$ cat src/rtl/uart_rx_terminal.sv
// uart_rx_terminal: 8N1 serial receiver with mid-bit sampling, start-glitch
// rejection, framing-error/break handling and a one-byte valid/ready hold stage.
module uart_rx_terminal #(
   parameter int unsigned CLKS_PER_BIT = 10408,
   parameter int unsigned DATA_BITS    = 8
) (
   input  logic                 clk,
   input  logic                 rst,
   input  logic                 rx,
   output logic [DATA_BITS-1:0] data_out,
   output logic                 data_valid,
   input  logic                 data_ready,
   output logic                 frame_err,
   output logic                 overrun,
   output logic                 busy
);

   localparam int unsigned CNT_W = 16;
   localparam int unsigned IDX_W = 3;
   localparam logic [CNT_W-1:0] HALF_RELOAD = CNT_W'(CLKS_PER_BIT / 2 - 1);
   localparam logic [CNT_W-1:0] FULL_RELOAD = CNT_W'(CLKS_PER_BIT - 1);
   localparam logic [IDX_W-1:0] LAST_IDX    = IDX_W'(DATA_BITS - 1);

   typedef enum logic [2:0] {
      S_IDLE,
      S_START,
      S_DATA,
      S_STOP,
      S_BREAK
   } state_t;

   logic [1:0]           sync_q;
   logic                 rx_s;
   state_t               state_q, state_d;
   logic [CNT_W-1:0]     cnt_q, cnt_d;
   logic [IDX_W-1:0]     idx_q, idx_d;
   logic [DATA_BITS-1:0] shreg_q, shreg_d;
   logic [DATA_BITS-1:0] data_out_q, data_out_d;
   logic                 valid_q, valid_d;
   logic                 fe_q, fe_d;
   logic                 ov_q, ov_d;
   logic                 busy_q, busy_d;
   logic                 tick;
   logic                 done;

   assign rx_s       = sync_q[1];
   assign tick       = (cnt_q == '0);
   assign data_out   = data_out_q;
   assign data_valid = valid_q;
   assign frame_err  = fe_q;
   assign overrun    = ov_q;
   assign busy       = busy_q;

   // Two-flop synchroniser for the asynchronous serial line; resets to idle-high.
   always_ff @(posedge clk or posedge rst) begin
      if (rst) sync_q <= 2'b11;
      else     sync_q <= {sync_q[0], rx};
   end

   // State, counters and output registers.
   always_ff @(posedge clk or posedge rst) begin
      if (rst) begin
         state_q    <= S_IDLE;
         cnt_q      <= '0;
         idx_q      <= '0;
         shreg_q    <= '0;
         data_out_q <= '0;
         valid_q    <= 1'b0;
         fe_q       <= 1'b0;
         ov_q       <= 1'b0;
         busy_q     <= 1'b0;
      end else begin
         state_q    <= state_d;
         cnt_q      <= cnt_d;
         idx_q      <= idx_d;
         shreg_q    <= shreg_d;
         data_out_q <= data_out_d;
         valid_q    <= valid_d;
         fe_q       <= fe_d;
         ov_q       <= ov_d;
         busy_q     <= busy_d;
      end
   end

   // Next-state, bit timing, shifting and hold-stage handshake.
   always_comb begin
      state_d    = state_q;
      cnt_d      = cnt_q;
      idx_d      = idx_q;
      shreg_d    = shreg_q;
      data_out_d = data_out_q;
      valid_d    = valid_q;
      fe_d       = 1'b0;
      ov_d       = 1'b0;
      done       = 1'b0;

      unique case (state_q)
         S_IDLE: begin
            if (!rx_s) begin
               state_d = S_START;
               cnt_d   = HALF_RELOAD;
            end
         end
         S_START: begin
            if (tick) begin
               if (!rx_s) begin
                  state_d = S_DATA;
                  idx_d   = '0;
                  cnt_d   = FULL_RELOAD;
               end else begin
                  state_d = S_IDLE;
               end
            end else begin
               cnt_d = cnt_q - CNT_W'(1);
            end
         end
         S_DATA: begin
            if (tick) begin
               shreg_d = {rx_s, shreg_q[DATA_BITS-1:1]};
               cnt_d   = FULL_RELOAD;
               if (idx_q == LAST_IDX) state_d = S_STOP;
               else                   idx_d   = idx_q + IDX_W'(1);
            end else begin
               cnt_d = cnt_q - CNT_W'(1);
            end
         end
         S_STOP: begin
            if (tick) begin
               cnt_d = FULL_RELOAD;
               if (rx_s) begin
                  done    = 1'b1;
                  state_d = S_IDLE;
               end else begin
                  fe_d    = 1'b1;
                  state_d = S_BREAK;
               end
            end else begin
               cnt_d = cnt_q - CNT_W'(1);
            end
         end
         S_BREAK: begin
            if (rx_s) state_d = S_IDLE;
         end
         default: state_d = S_IDLE;
      endcase

      // A completed byte either fills the hold stage, replaces a byte being
      // consumed this cycle, or is dropped with an overrun pulse.
      if (done) begin
         if (!valid_q || data_ready) begin
            data_out_d = shreg_q;
            valid_d    = 1'b1;
         end else begin
            ov_d = 1'b1;
         end
      end else if (valid_q && data_ready) begin
         valid_d = 1'b0;
      end

      busy_d = (state_d != S_IDLE);
   end

endmodule

$ cat config.mk
export PLATFORM = asap7
export DESIGN_NAME = uart_rx_terminal
export DESIGN_NICKNAME = d
export VERILOG_FILES = /design/src/rtl/uart_rx_terminal.sv
export SDC_FILE = /design/constraint.sdc
export NUM_CORES = 1
export LEC_CHECK = 0
export ABC_AREA = 1
export ABC_CLOCK_PERIOD_IN_PS = 300
export CELL_PAD_IN_SITES_DETAIL_PLACEMENT = 1
export CELL_PAD_IN_SITES_GLOBAL_PLACEMENT = 1
export CORE_ASPECT_RATIO = 1.75
export CORE_UTILIZATION = 45
export CORNER = TC
export CTS_BUF_LIST = BUFx4_ASAP7_75t_R BUFx8_ASAP7_75t_R
export CTS_CLUSTER_DIAMETER = 30
export DETAILED_ROUTE_END_ITERATION = 8
export DONT_BUFFER_PORTS = 1
export GPL_TIMING_DRIVEN = 0
export MAX_ROUTING_LAYER = M5
export PLACE_DENSITY = 0.78
export SYNTH_ARGS = -nofsm -noshare
export SYNTH_HDL_FRONTEND = slang
export SYNTH_SLANG_ARGS = --single-unit
$ cat constraint.sdc
# times in ps, capacitances in fF
create_clock -name clk -period 300 [get_ports clk]
set_input_delay 0 -clock clk [delete_from_list [all_inputs] [get_ports clk]]
set_output_delay 0 -clock clk [all_outputs]
set_load 5 [all_outputs]
==> results of run 1 <==
-- per-layer routing --
metal | share of wire | vias up | track usage
M1 | - | 976 | -
M2 | 0.32 | 1357 | 0.1198
M3 | 0.61 | 54 | 0.1856
M4 | 0.038 | 13 | 0.01455
M5 | 0.025 | 0 | 0.02382
M6 | 0 | 0 | -
M7 | 0 | - | -
-- critical path: cells and delay by family, from the launching register on --
| family | cells | cell delay, ps |
|---|---|---|
| AO/OA/AOI/OAI | 1 | 24 |
| flip-flops | 1 | 73 |
| AND/OR/NAND/NOR | 6 | 132 |
| buffers and inverters | 2 | 42 |
-- logic make-up (layout without fill, tap and decap cells) --
logic type	count (synthesis)	count (layout)	synth area share
simple gates	112	112	0.3019
compound gates	57	57	0.1614
buf+inv	55	103	0.07918
flops	44	44	0.4355
xor+xnor	5	5	0.02094
other cells	1	44	0.001142
-- cells in the mapped netlist (all sizes together) --
cell       instances
NAND2             54
NOR3               2
OR3                2
NAND3              6
AO21              13
DFFASRHQN         44
TIEHI              1
INV               48
AOI21             10
XNOR2              1
NOR2              29
OR4                2
AND3               6
XOR2               4
AND2               8
OA21               6
OAI21             28
BUF                7
OR2                3
-- final cells by class --
type / count / area share
plain buffers: 7 / 0.01973
clock buffers: 5 / 0.01079
clock inverters: 3 / 0.005859
inverters: 48 / 0.04533
multi-input cells: 174 / 0.3975
flip-flops and latches: 44 / 0.3528
well taps: 88 / 0.05427
tie cells: 44 / 0.04070
repair buffers: 40 / 0.07308
-- placed cells by master (no fill, tap or decap) --
master,netlist,final
AND2x2,8,8
AND3x1,6,6
AO21x1,13,13
AOI21x1,10,10
BUFx12f,1,2
BUFx2,2,17
BUFx3,1,25
BUFx4,0,5
BUFx6f,2,3
DFFASRHQNx1,44,44
INVx1,47,46
INVx2,0,1
INVx3,1,2
INVx4,0,1
INVx6,0,1
NAND2x1,42,41
NAND2x2,12,13
NAND3x1,5,5
NAND3x2,1,1
NOR2x1,24,23
NOR2x2,5,6
NOR3x1,2,1
NOR3x2,0,1
OA21x2,6,6
OAI21x1,28,28
OR2x2,2,2
OR2x4,1,1
OR3x1,2,2
OR4x1,2,2
TIEHIx1,1,44
XNOR2x2,1,1
XOR2x2,4,4
-- what timing repair did --
| item | in CTS | in global routing |
|---|---|---|
| pin swaps | 5 | 8 |
| setup buffers | 14 | 10 |
| setup endpoints to repair | 28 | 14 |
| resized for setup | 2 | 1 |
| hold endpoints to repair | 53 | 0 |
| hold buffers | 15 | 0 |
-- sequential cells by signal (all words and copies together), names as in the netlist, 2 cells and up --
name and count:
data_out 8, idx_q 3, shreg_q 8, cnt_q 16, sync_q 2, state_q 3
-- worst min path at each step --
stage | slack, ps | start | endpoint
6_report | 4 | rst | cnt_q[5]
5_1_grt | 3 | rst | cnt_q[1]
4_1_cts | 3 | rst | cnt_q[1]
3_5_place_dp | -10 | rx | sync_q[0]
3_3_place_gp | -10 | rx | sync_q[0]
2_1_floorplan | -10 | rx | sync_q[0]
-- power by group through the flow --
stage	Clock [µW]	Combinational, µW	Sequential [µW]
after CTS	103	13.1	104
after global routing	108	14.3	103
after global placement	0	9.12	107
after detailed placement	0	10.2	107
final	99.7	13.3	104
after floorplan	0	8.24	107
-- per-stage QoR --
stage | instance area, µm² | power [µW] | cells
floorplan | 40.31 | 115.4 | 317
global placement | 42.88 | 116.4 | 405
detailed placement | 43.16 | 117.4 | 406
CTS | 46.38 | 219.3 | 443
global route | 47.28 | 225.9 | 453
finish | 47.28 | 216.5 | 453
==> impl_table.tex, run 1 <==
\begin{tabular}{lr}
\hline
Metric & Value \\
\hline
\multicolumn{2}{l}{\textbf{Clocking}} \\
Total CTS buffers & 5 \\
Max clock buf depth & 2 \\
Clock tree from TritonCTS & done \\
Clk Tree Root Cell & BUFx4 \\
Clock transition at the registers of the reported paths & 30 ps \\
H-Tree Level Count & 2 \\
Sinks on Clock Net & 44 \\
Latest clock arrival within the worst-skew pair & 60 ps \\
\multicolumn{2}{l}{\textbf{Worst setup path}} \\
Worst endpoint required time & 341 ps \\
Endpoint kind of the worst setup timing path & flip-flop \\
CP Launch Type & flip-flop \\
Type of the worst setup path & flip-flop to flip-flop \\
Critical Path, Cell by Cell & NAND2x1, NOR2x1, NAND2x2, NOR2x2, BUFx6f, NAND2x2, INVx3, AO21x1, NAND2x1 \\
Longest individual stage delay on the worst path & 73 ps \\
Max stage delay cell, worst path & DFFASRHQNx1 \\
Data arrival time of the critical path & 333 ps \\
Cells on worst reg2reg path & 9 \\
Capture point of the worst reg-to-reg path & idx\_q[1] \\
End of the critical path & idx\_q[1] \\
FF-to-FF setup slack & 7 ps \\
Critical R2R Launch & cnt\_q[14] \\
Critical path startpoint & cnt\_q[14] \\
Critical-path maximum fanout & 10 \\
\multicolumn{2}{l}{\textbf{GRT}} \\
GRT Util Overall & 0.09454 \\
Gr ovfl total & 0 \\
Via count of the first global-routing pass & 2503 \\
Global-route wire length before repair & 1138 µm \\
Largest net degree at the start of global routing & 25 \\
\multicolumn{2}{l}{\textbf{Logic synthesis}} \\
Number of synthesized register bits & 44 \\
Count of different cell masters after synthesis & 28 \\
Combined area of all synthesized cells & 38.30 µm² \\
Avg Inst Size Synth & 0.1398 µm² \\
Top cell type's share of synthesized area & 0.4355 \\
Warnings, synthesis & 1 \\
Sequential element share of the synthesized area & 0.4355 \\
Count of mapped cells out of synthesis & 274 \\
Cell types with the largest area share after synthesis & DFFASRHQNx1, NAND2x1, OAI21x1 \\
Post-synth top area cell & DFFASRHQNx1 \\
\multicolumn{2}{l}{\textbf{STA}} \\
Final Hold Fails & 0 \\
Setup-violating endpoint count in the final report & 0 \\
Share of the clock period used by the worst path after layout & 0.9752 \\
Minimum clock period & 292.6 ps \\
Slew at the pin closest to its max-slew limit & 107.2 ps \\
Final WS setup & 7.435 ps \\
Worst Clk Skew & 5.112 ps \\
Sum of negative setup slack & 0 ps \\
Final number of max-transition violations & 0 \\
Headroom to the max-slew limit & 0.6651 \\
Timing-limited maximum frequency & 3.418 GHz \\
Worst slack on hold paths & 4.264 ps \\
\multicolumn{2}{l}{\textbf{Status}} \\
Run status & complete, no violations \\
\multicolumn{2}{l}{\textbf{Power and ir drop}} \\
Part of the power in the clock network & 0.460 \\
Leakage & 0.04123 µW \\
Switching share of power & 0.3399 \\
Part of the power in combinational logic & 0.062 \\
Flop pwr share & 0.478 \\
Power density cells & 4579 nW/µm² \\
Max IR drop VDD & 0.001697 V \\
Reported net switching power & 73.59 µW \\
Internal power consumption & 142.9 µW \\
\multicolumn{2}{l}{\textbf{Place}} \\
HPWL Detailed & 499.4 µm \\
Gpl congestion & 0.5195 \\
Number of port buffers & 0 \\
Post-placement setup slack & -25.76 ps \\
\multicolumn{2}{l}{\textbf{Route}} \\
DRC viols & 0 \\
Mean routed wirelength per cell & 1.519 µm \\
Routed length on M2 & 222 µm \\
Routed wl M3 & 421 µm \\
Overall routed net length & 688 µm \\
Number of antenna-violating nets in the routed design & 0 \\
Vias post-DR & 2400 \\
1st-iter DRT viols & 18 \\
M4 layer wire length in the routed design & 26 µm \\
Drt pass-1 iters & 2 \\
Via density per instance & 5.298 \\
\multicolumn{2}{l}{\textbf{Worst hold path}} \\
Hold WC Path Type & input pin to async pin \\
\multicolumn{2}{l}{\textbf{Finish}} \\
Fillcell total & 632 \\
Antenna fix cells & 0 \\
Nets & 368 \\
Multi-input combinational cell area & 18.79 µm² \\
FF/Latch Area & 16.68 µm² \\
Final Core Density & 0.5758 \\
Synth-to-Final Area Change & 23.45\% \\
Layout cell share with drive strength beyond 1 & 0.2740 \\
\multicolumn{2}{l}{\textbf{Floorplan}} \\
Number of ports placed on the die boundary & 16 \\
Number of rows in the core area & 44 \\
Die area & 127.5 µm² \\
DIE WIDTH & 8.974 µm \\
Y dimension of the die & 14.21 µm \\
Starting density of the core & 0.4664 \\
Area of the core & 82.11 µm² \\
\multicolumn{2}{l}{\textbf{Flow run}} \\
Total of max-cap violations & 0 \\
\hline
\end{tabular}
Power figures use the tool's default switching activity.
==> inputs of run 2 (changes only) <==
Settings changed: BUFFER_PORTS_ARGS set to -buffer_cell BUFx4_ASAP7_75t_R, DONT_BUFFER_PORTS 1 to unset, PLACE_DENSITY 0.78 to 0.8.
==> impl_table.tex, run 2 (synthesized netlist as in run 1, its figures left out) <==
\begin{tabular}{lr}
\hline
Metric & Value \\
\hline
\multicolumn{2}{l}{\textbf{Status}} \\
Run status & complete, no violations (unchanged) \\
\multicolumn{2}{l}{\textbf{Floorplan}} \\
Area of the core & 82.11 µm² (unchanged) \\
Number of rows in the core area & 44 (unchanged) \\
Starting density of the core & 0.4664 (unchanged) \\
Number of ports placed on the die boundary & 16 (unchanged) \\
Y dimension of the die & 14.21 µm (unchanged) \\
Die area & 127.5 µm² (unchanged) \\
DIE WIDTH & 8.974 µm (unchanged) \\
\multicolumn{2}{l}{\textbf{Finish}} \\
Layout cell share with drive strength beyond 1 & 0.2849 (was 0.2740) \\
Largest register by flop count & cnt\_q (unchanged) \\
Synth-to-Final Area Change & 25.81\% (was 23.45\%) \\
Summed area of non-filler cells in the final layout & 48.19 µm² (was 47.28 µm²) \\
Most frequent standard cell in the layout excluding fill and tap cells & INVx1 (unchanged) \\
Number of flip-flops in the largest register & 16 (unchanged) \\
Top library cells by usage in the layout, fill and taps aside & INVx1, DFFASRHQNx1, TIEHIx1 (unchanged) \\
Fillcell total & 625 (was 632) \\
Antenna fix cells & 0 (unchanged) \\
Nets & 375 (was 368) \\
\multicolumn{2}{l}{\textbf{STA}} \\
Worst Clk Skew & 3.976 ps (was 5.112 ps) \\
Share of the clock period used by the worst path after layout & 0.9568 (was 0.9752) \\
Setup-violating endpoint count in the final report & 0 (unchanged) \\
Timing-limited maximum frequency & 3.484 GHz (was 3.418 GHz) \\
Slew at the pin closest to its max-slew limit & 86.32 ps (was 107.2 ps) \\
Final Hold Fails & 0 (unchanged) \\
Headroom to the max-slew limit & 0.7302 (was 0.6651) \\
RSZ-0062 raised after global routing & false \\
Final number of max-transition violations & 0 (unchanged) \\
Minimum clock period & 287.0 ps (was 292.6 ps) \\
\multicolumn{2}{l}{\textbf{GRT}} \\
Largest net degree at the start of global routing & 28 (was 25) \\
GRT Util Overall & 0.09861 (was 0.09454) \\
Gr ovfl total & 0 (unchanged) \\
Global-route wire length before repair & 1185 µm (was 1138 µm) \\
Via count of the first global-routing pass & 2485 (was 2503) \\
\multicolumn{2}{l}{\textbf{Worst setup path}} \\
Worst endpoint required time & 342 ps (was 341 ps) \\
Data arrival time of the critical path & 329 ps (was 333 ps) \\
Type of the worst setup path & flip-flop to flip-flop (unchanged) \\
Endpoint kind of the worst setup timing path & flip-flop (unchanged) \\
CP Launch Type & flip-flop (unchanged) \\
Critical-path maximum fanout & 9 (was 10) \\
\multicolumn{2}{l}{\textbf{Worst hold path}} \\
Hold WC Path Type & input pin to flip-flop (was input pin to async pin) \\
\multicolumn{2}{l}{\textbf{Clocking}} \\
H-Tree Level Count & 2 (unchanged) \\
Clock transition at the registers of the reported paths & 28 ps (was 30 ps) \\
Clock tree from TritonCTS & done (unchanged) \\
Total CTS buffers & 5 (unchanged) \\
Clk Tree Root Cell & BUFx4 (unchanged) \\
Latest clock arrival within the worst-skew pair & 59 ps (was 60 ps) \\
Sinks on Clock Net & 44 (unchanged) \\
Max clock buf depth & 2 (unchanged) \\
\multicolumn{2}{l}{\textbf{Route}} \\
Overall routed net length & 710 µm (was 688 µm) \\
Via density per instance & 5.287 (was 5.298) \\
Vias post-DR & 2432 (was 2400) \\
Drt pass-1 iters & 2 (unchanged) \\
1st-iter DRT viols & 19 (was 18) \\
Mean routed wirelength per cell & 1.543 µm (was 1.519 µm) \\
DRC viols & 0 (unchanged) \\
Number of antenna-violating nets in the routed design & 0 (unchanged) \\
\multicolumn{2}{l}{\textbf{Place}} \\
Number of port buffers & 15 (was 0) \\
Total placed instance area & 44.75 µm² (was 43.16 µm²) \\
HPWL Detailed & 503.9 µm (was 499.4 µm) \\
Gpl congestion & 0.5133 (was 0.5195) \\
\multicolumn{2}{l}{\textbf{Power and ir drop}} \\
Total Power Consumption & 218.6 µW (was 216.5 µW) \\
Leakage & 0.04329 µW (was 0.04123 µW) \\
Power density cells & 4537 nW/µm² (was 4579 nW/µm²) \\
Max IR drop VDD & 0.002135 V (was 0.001697 V) \\
\multicolumn{2}{l}{\textbf{Flow run}} \\
Total of max-cap violations & 0 (unchanged) \\
\hline
\end{tabular}
## run 2: power by group
part	switching [µW]	internal [µW]	leakage, µW	total, µW
clock network	65.1	35.8	0.000929	101
logic	9.87	4.29	0.0356	14.2
registers	0.106	103	0.00672	103
## run 2: worst paths after layout
path | startpoint | end | slack (ps) | depth (start not counted)
min reg2reg | sync_q[0] | sync_q[1] | 47 | 1
max reg2reg | cnt_q[11] | idx_q[1] | 13 | 9
max in group asynchronous | rst | busy | 230 | 6
min | data_ready | overrun | 3 | 5
min in group asynchronous | rst | sync_q[1] | 4 | 5
max | cnt_q[11] | idx_q[1] | 13 | 9
## run 2: final cells by class
cell class	instances	area [µm²]	area share
Multi-Input combinational cell	174	18.74	0.3888
Sequential cell	44	16.68	0.3461
Timing Repair Buffer	47	4.418	0.09168
Tap cell	88	2.566	0.05325
Inverter	48	2.143	0.04448
Tie cell	44	1.925	0.03994
Buffer	7	0.9331	0.01936
Clock buffer	5	0.5103	0.01059
Clock inverter	3	0.2770	0.005749
## run 2: worst max-delay path: stages, from the launching register on
cell,delay (ps)
DFFASRHQNx1,73
NAND2x2,27
NOR2x1,22
NAND2x2,25
NOR2x2,26
BUFx6f,28
NAND2x2,18
INVx3,13
AO21x1,24
NAND2x1,11
## run 2: metal layers
metal	GRT usage	up-vias	wire length, µm
M1	-	990	-
M2	0.1324	1377	220
M3	0.1898	56	448
M4	0.01752	9	29
M5	0.01946	0	11
M6	-	0	0
M7	-	-	0
## run 2: metrics by stage
step,hold WS [ps],std cells,setup slack [ps],setup TNS (ps),utilization
3_5_place_dp,12.56,421,-29.04,-494.3,0.5449
6_report,3.215,460,12.96,0,0.5868
3_3_place_gp,12.49,420,-25.31,-465.9,0.5408
2_1_floorplan,-10.38,317,-1.525,-2.491,-
4_1_cts,2.597,453,0.5976,0,0.5794
5_1_grt,3.343,460,2.309,0,0.5868
## run 2: what timing repair did
item | 4_1_cts | 5_1_grt
endpoints found under the setup margin | 29 | 27
endpoints found under the hold margin | 20 | 0
hold buffers | 10 | 0
setup buffers | 14 | 7
pin swaps | 3 | 6
resized for setup | 2 | 0
gates cloned | 0 | 0
==> inputs of run 3 (changes only) <==
Settings changed: ABC_CLOCK_PERIOD_IN_PS 300 to 324, PLACE_DENSITY 0.8 to 0.77.
Clock period 300 ps to 324 ps, I/O delays scaled along.
==> impl_table.tex, run 3 (synthesized netlist as in run 1, its figures left out) <==
\begin{tabular}{lr}
\hline
Metric & Value \\
\hline
\multicolumn{2}{l}{\textbf{STA}} \\
Slew at the pin closest to its max-slew limit & 100.2 ps (was 86.32 ps) \\
Worst Clk Skew & 4.279 ps (was 3.976 ps) \\
Share of the clock period used by the worst path after layout & 0.9560 (was 0.9568) \\
Final WS setup & 14.26 ps (was 12.96 ps) \\
Final Hold Fails & 0 (unchanged) \\
Worst slack on hold paths & 5.497 ps (was 3.215 ps) \\
Final number of max-transition violations & 0 (unchanged) \\
Setup-violating endpoint count in the final report & 0 (unchanged) \\
Minimum clock period & 309.7 ps (was 287.0 ps) \\
Timing-limited maximum frequency & 3.229 GHz (was 3.484 GHz) \\
Headroom to the max-slew limit & 0.6869 (was 0.7302) \\
\multicolumn{2}{l}{\textbf{Finish}} \\
Top library cells by usage in the layout, fill and taps aside & INVx1, DFFASRHQNx1, TIEHIx1 (unchanged) \\
Layout cell share with drive strength beyond 1 & 0.2745 (was 0.2849) \\
Antenna fix cells & 0 (unchanged) \\
Number of flip-flops in the largest register & 16 (unchanged) \\
Most frequent standard cell in the layout excluding fill and tap cells & INVx1 (unchanged) \\
Fillcell total & 613 (was 625) \\
Final Core Density & 0.5815 (was 0.5868) \\
Nets & 371 (was 375) \\
Synth-to-Final Area Change & 24.67\% (was 25.81\%) \\
Largest register by flop count & cnt\_q (unchanged) \\
\multicolumn{2}{l}{\textbf{Worst setup path}} \\
Type of the worst setup path & flip-flop to flip-flop (unchanged) \\
Data arrival time of the critical path & 352 ps (was 329 ps) \\
Endpoint kind of the worst setup timing path & flip-flop (unchanged) \\
CP Launch Type & flip-flop (unchanged) \\
Worst endpoint required time & 366 ps (was 342 ps) \\
Critical-path maximum fanout & 10 (was 9) \\
\multicolumn{2}{l}{\textbf{Floorplan}} \\
Number of ports placed on the die boundary & 16 (unchanged) \\
Area of the core & 82.11 µm² (unchanged) \\
DIE WIDTH & 8.974 µm (unchanged) \\
Y dimension of the die & 14.21 µm (unchanged) \\
Die area & 127.5 µm² (unchanged) \\
Starting density of the core & 0.4664 (unchanged) \\
Number of rows in the core area & 44 (unchanged) \\
\multicolumn{2}{l}{\textbf{Clocking}} \\
Total CTS buffers & 5 (unchanged) \\
Latest clock arrival within the worst-skew pair & 59 ps (about the same) \\
H-Tree Level Count & 2 (unchanged) \\
Max clock buf depth & 2 (unchanged) \\
Clk Tree Root Cell & BUFx4 (unchanged) \\
Clock transition at the registers of the reported paths & 28 ps (about the same) \\
Sinks on Clock Net & 44 (unchanged) \\
Clock tree from TritonCTS & done (unchanged) \\
\multicolumn{2}{l}{\textbf{Route}} \\
DRC viols & 0 (unchanged) \\
Overall routed net length & 679 µm (was 710 µm) \\
Number of antenna-violating nets in the routed design & 0 (unchanged) \\
Via density per instance & 5.259 (was 5.287) \\
Vias post-DR & 2398 (was 2432) \\
Drt pass-1 iters & 3 (was 2) \\
1st-iter DRT viols & 29 (was 19) \\
Mean routed wirelength per cell & 1.489 µm (was 1.543 µm) \\
\multicolumn{2}{l}{\textbf{GRT}} \\
Global-route wire length before repair & 1143 µm (was 1185 µm) \\
GRT Util Overall & 0.09453 (was 0.09861) \\
Via count of the first global-routing pass & 2474 (was 2485) \\
Largest net degree at the start of global routing & 23 (was 28) \\
Gr ovfl total & 0 (unchanged) \\
\multicolumn{2}{l}{\textbf{Place}} \\
Post-placement setup slack & -7.726 ps (was -29.04 ps) \\
HPWL Detailed & 508.2 µm (was 503.9 µm) \\
Gpl congestion & 0.5263 (was 0.5133) \\
Number of port buffers & 15 (unchanged) \\
\multicolumn{2}{l}{\textbf{Power and ir drop}} \\
Power density cells & 4201 nW/µm² (was 4537 nW/µm²) \\
Max IR drop VDD & 0.001456 V (was 0.002135 V) \\
Leakage & 0.04227 µW (was 0.04329 µW) \\
\multicolumn{2}{l}{\textbf{Status}} \\
Run status & complete, no violations (unchanged) \\
\multicolumn{2}{l}{\textbf{Flow run}} \\
Total of max-cap violations & 0 (unchanged) \\
\multicolumn{2}{l}{\textbf{Worst hold path}} \\
Hold WC Path Type & input pin to flip-flop (unchanged) \\
\hline
\end{tabular}
[run 3: worst paths after layout]
| path | from | endpoint | slack, ps | cells after the start |
|---|---|---|---|---|
| max | cnt_q[9] | cnt_q[0] | 14 | 8 |
| min | data_ready | overrun | 5 | 5 |
| max reg2reg | cnt_q[9] | cnt_q[0] | 14 | 8 |
| min reg2reg | sync_q[0] | sync_q[1] | 46 | 1 |
| max in group asynchronous | rst | sync_q[1] | 215 | 6 |
| min in group asynchronous | rst | shreg_q[3] | 17 | 5 |
[run 3: worst max-delay path, cell delays in order (launching register included)]
cell and delay, ps:
DFFASRHQNx1 73, NAND2x1 29, NOR2x1 19, NAND2x1 36, NOR3x2 34, AOI21x1 32, BUFx6f 34, OAI21x1 19
NAND2x2 15
[run 3: stage by stage]
step	power, µW	setup TNS (ps)	std cells	area [µm²]
floorplan	106.8	0	317	40.18
CTS	203.7	0	441	46.31
finish	200.6	0	456	47.75
detailed placement	110.0	-37.11	421	44.61
global route	209.8	-0.1336	456	47.75
global placement	108.7	-23.30	420	44.28
[run 3: area by class of cell]
cell class                      count  area [µm²]  area share
Inverter                           48       2.143     0.04489
Tap cell                           88       2.566     0.05374
Timing Repair Buffer               43       4.068     0.08519
Sequential cell                    44       16.68      0.3493
Clock buffer                        5      0.5103     0.01069
Multi-Input combinational cell    174       18.68      0.3911
Clock inverter                      3      0.2770    0.005802
Buffer                              7      0.9040     0.01893
Tie cell                           44       1.925     0.04031
[run 3: power by group]
| part | switching (µW) | total [µW] | leakage [µW] | internal, µW |
|---|---|---|---|---|
| Combinational | 9.10 | 13.1 | 0.0346 | 3.97 |
| Clock | 58.5 | 91.6 | 0.000929 | 33.1 |
| Sequential | 0.0931 | 95.9 | 0.00672 | 95.8 |
[run 3: routing by layer]
layer | up-vias | wire length [µm] | track usage
M7 | - | 0 | -
M6 | 0 | 0 | -
M5 | 0 | 15 | 0.02315
M4 | 14 | 25 | 0.01587
M3 | 49 | 411 | 0.1805
M2 | 1353 | 227 | 0.1255
M1 | 982 | - | -
[run 3: repair_timing]
action | CTS | global route
setup endpoints to repair | 8 | 20
hold buffers | 10 | 0
pin swaps | 0 | 4
hold endpoints to repair | 25 | 0
setup buffers | 2 | 15
cloned | 0 | 0
gates resized for setup | 0 | 1
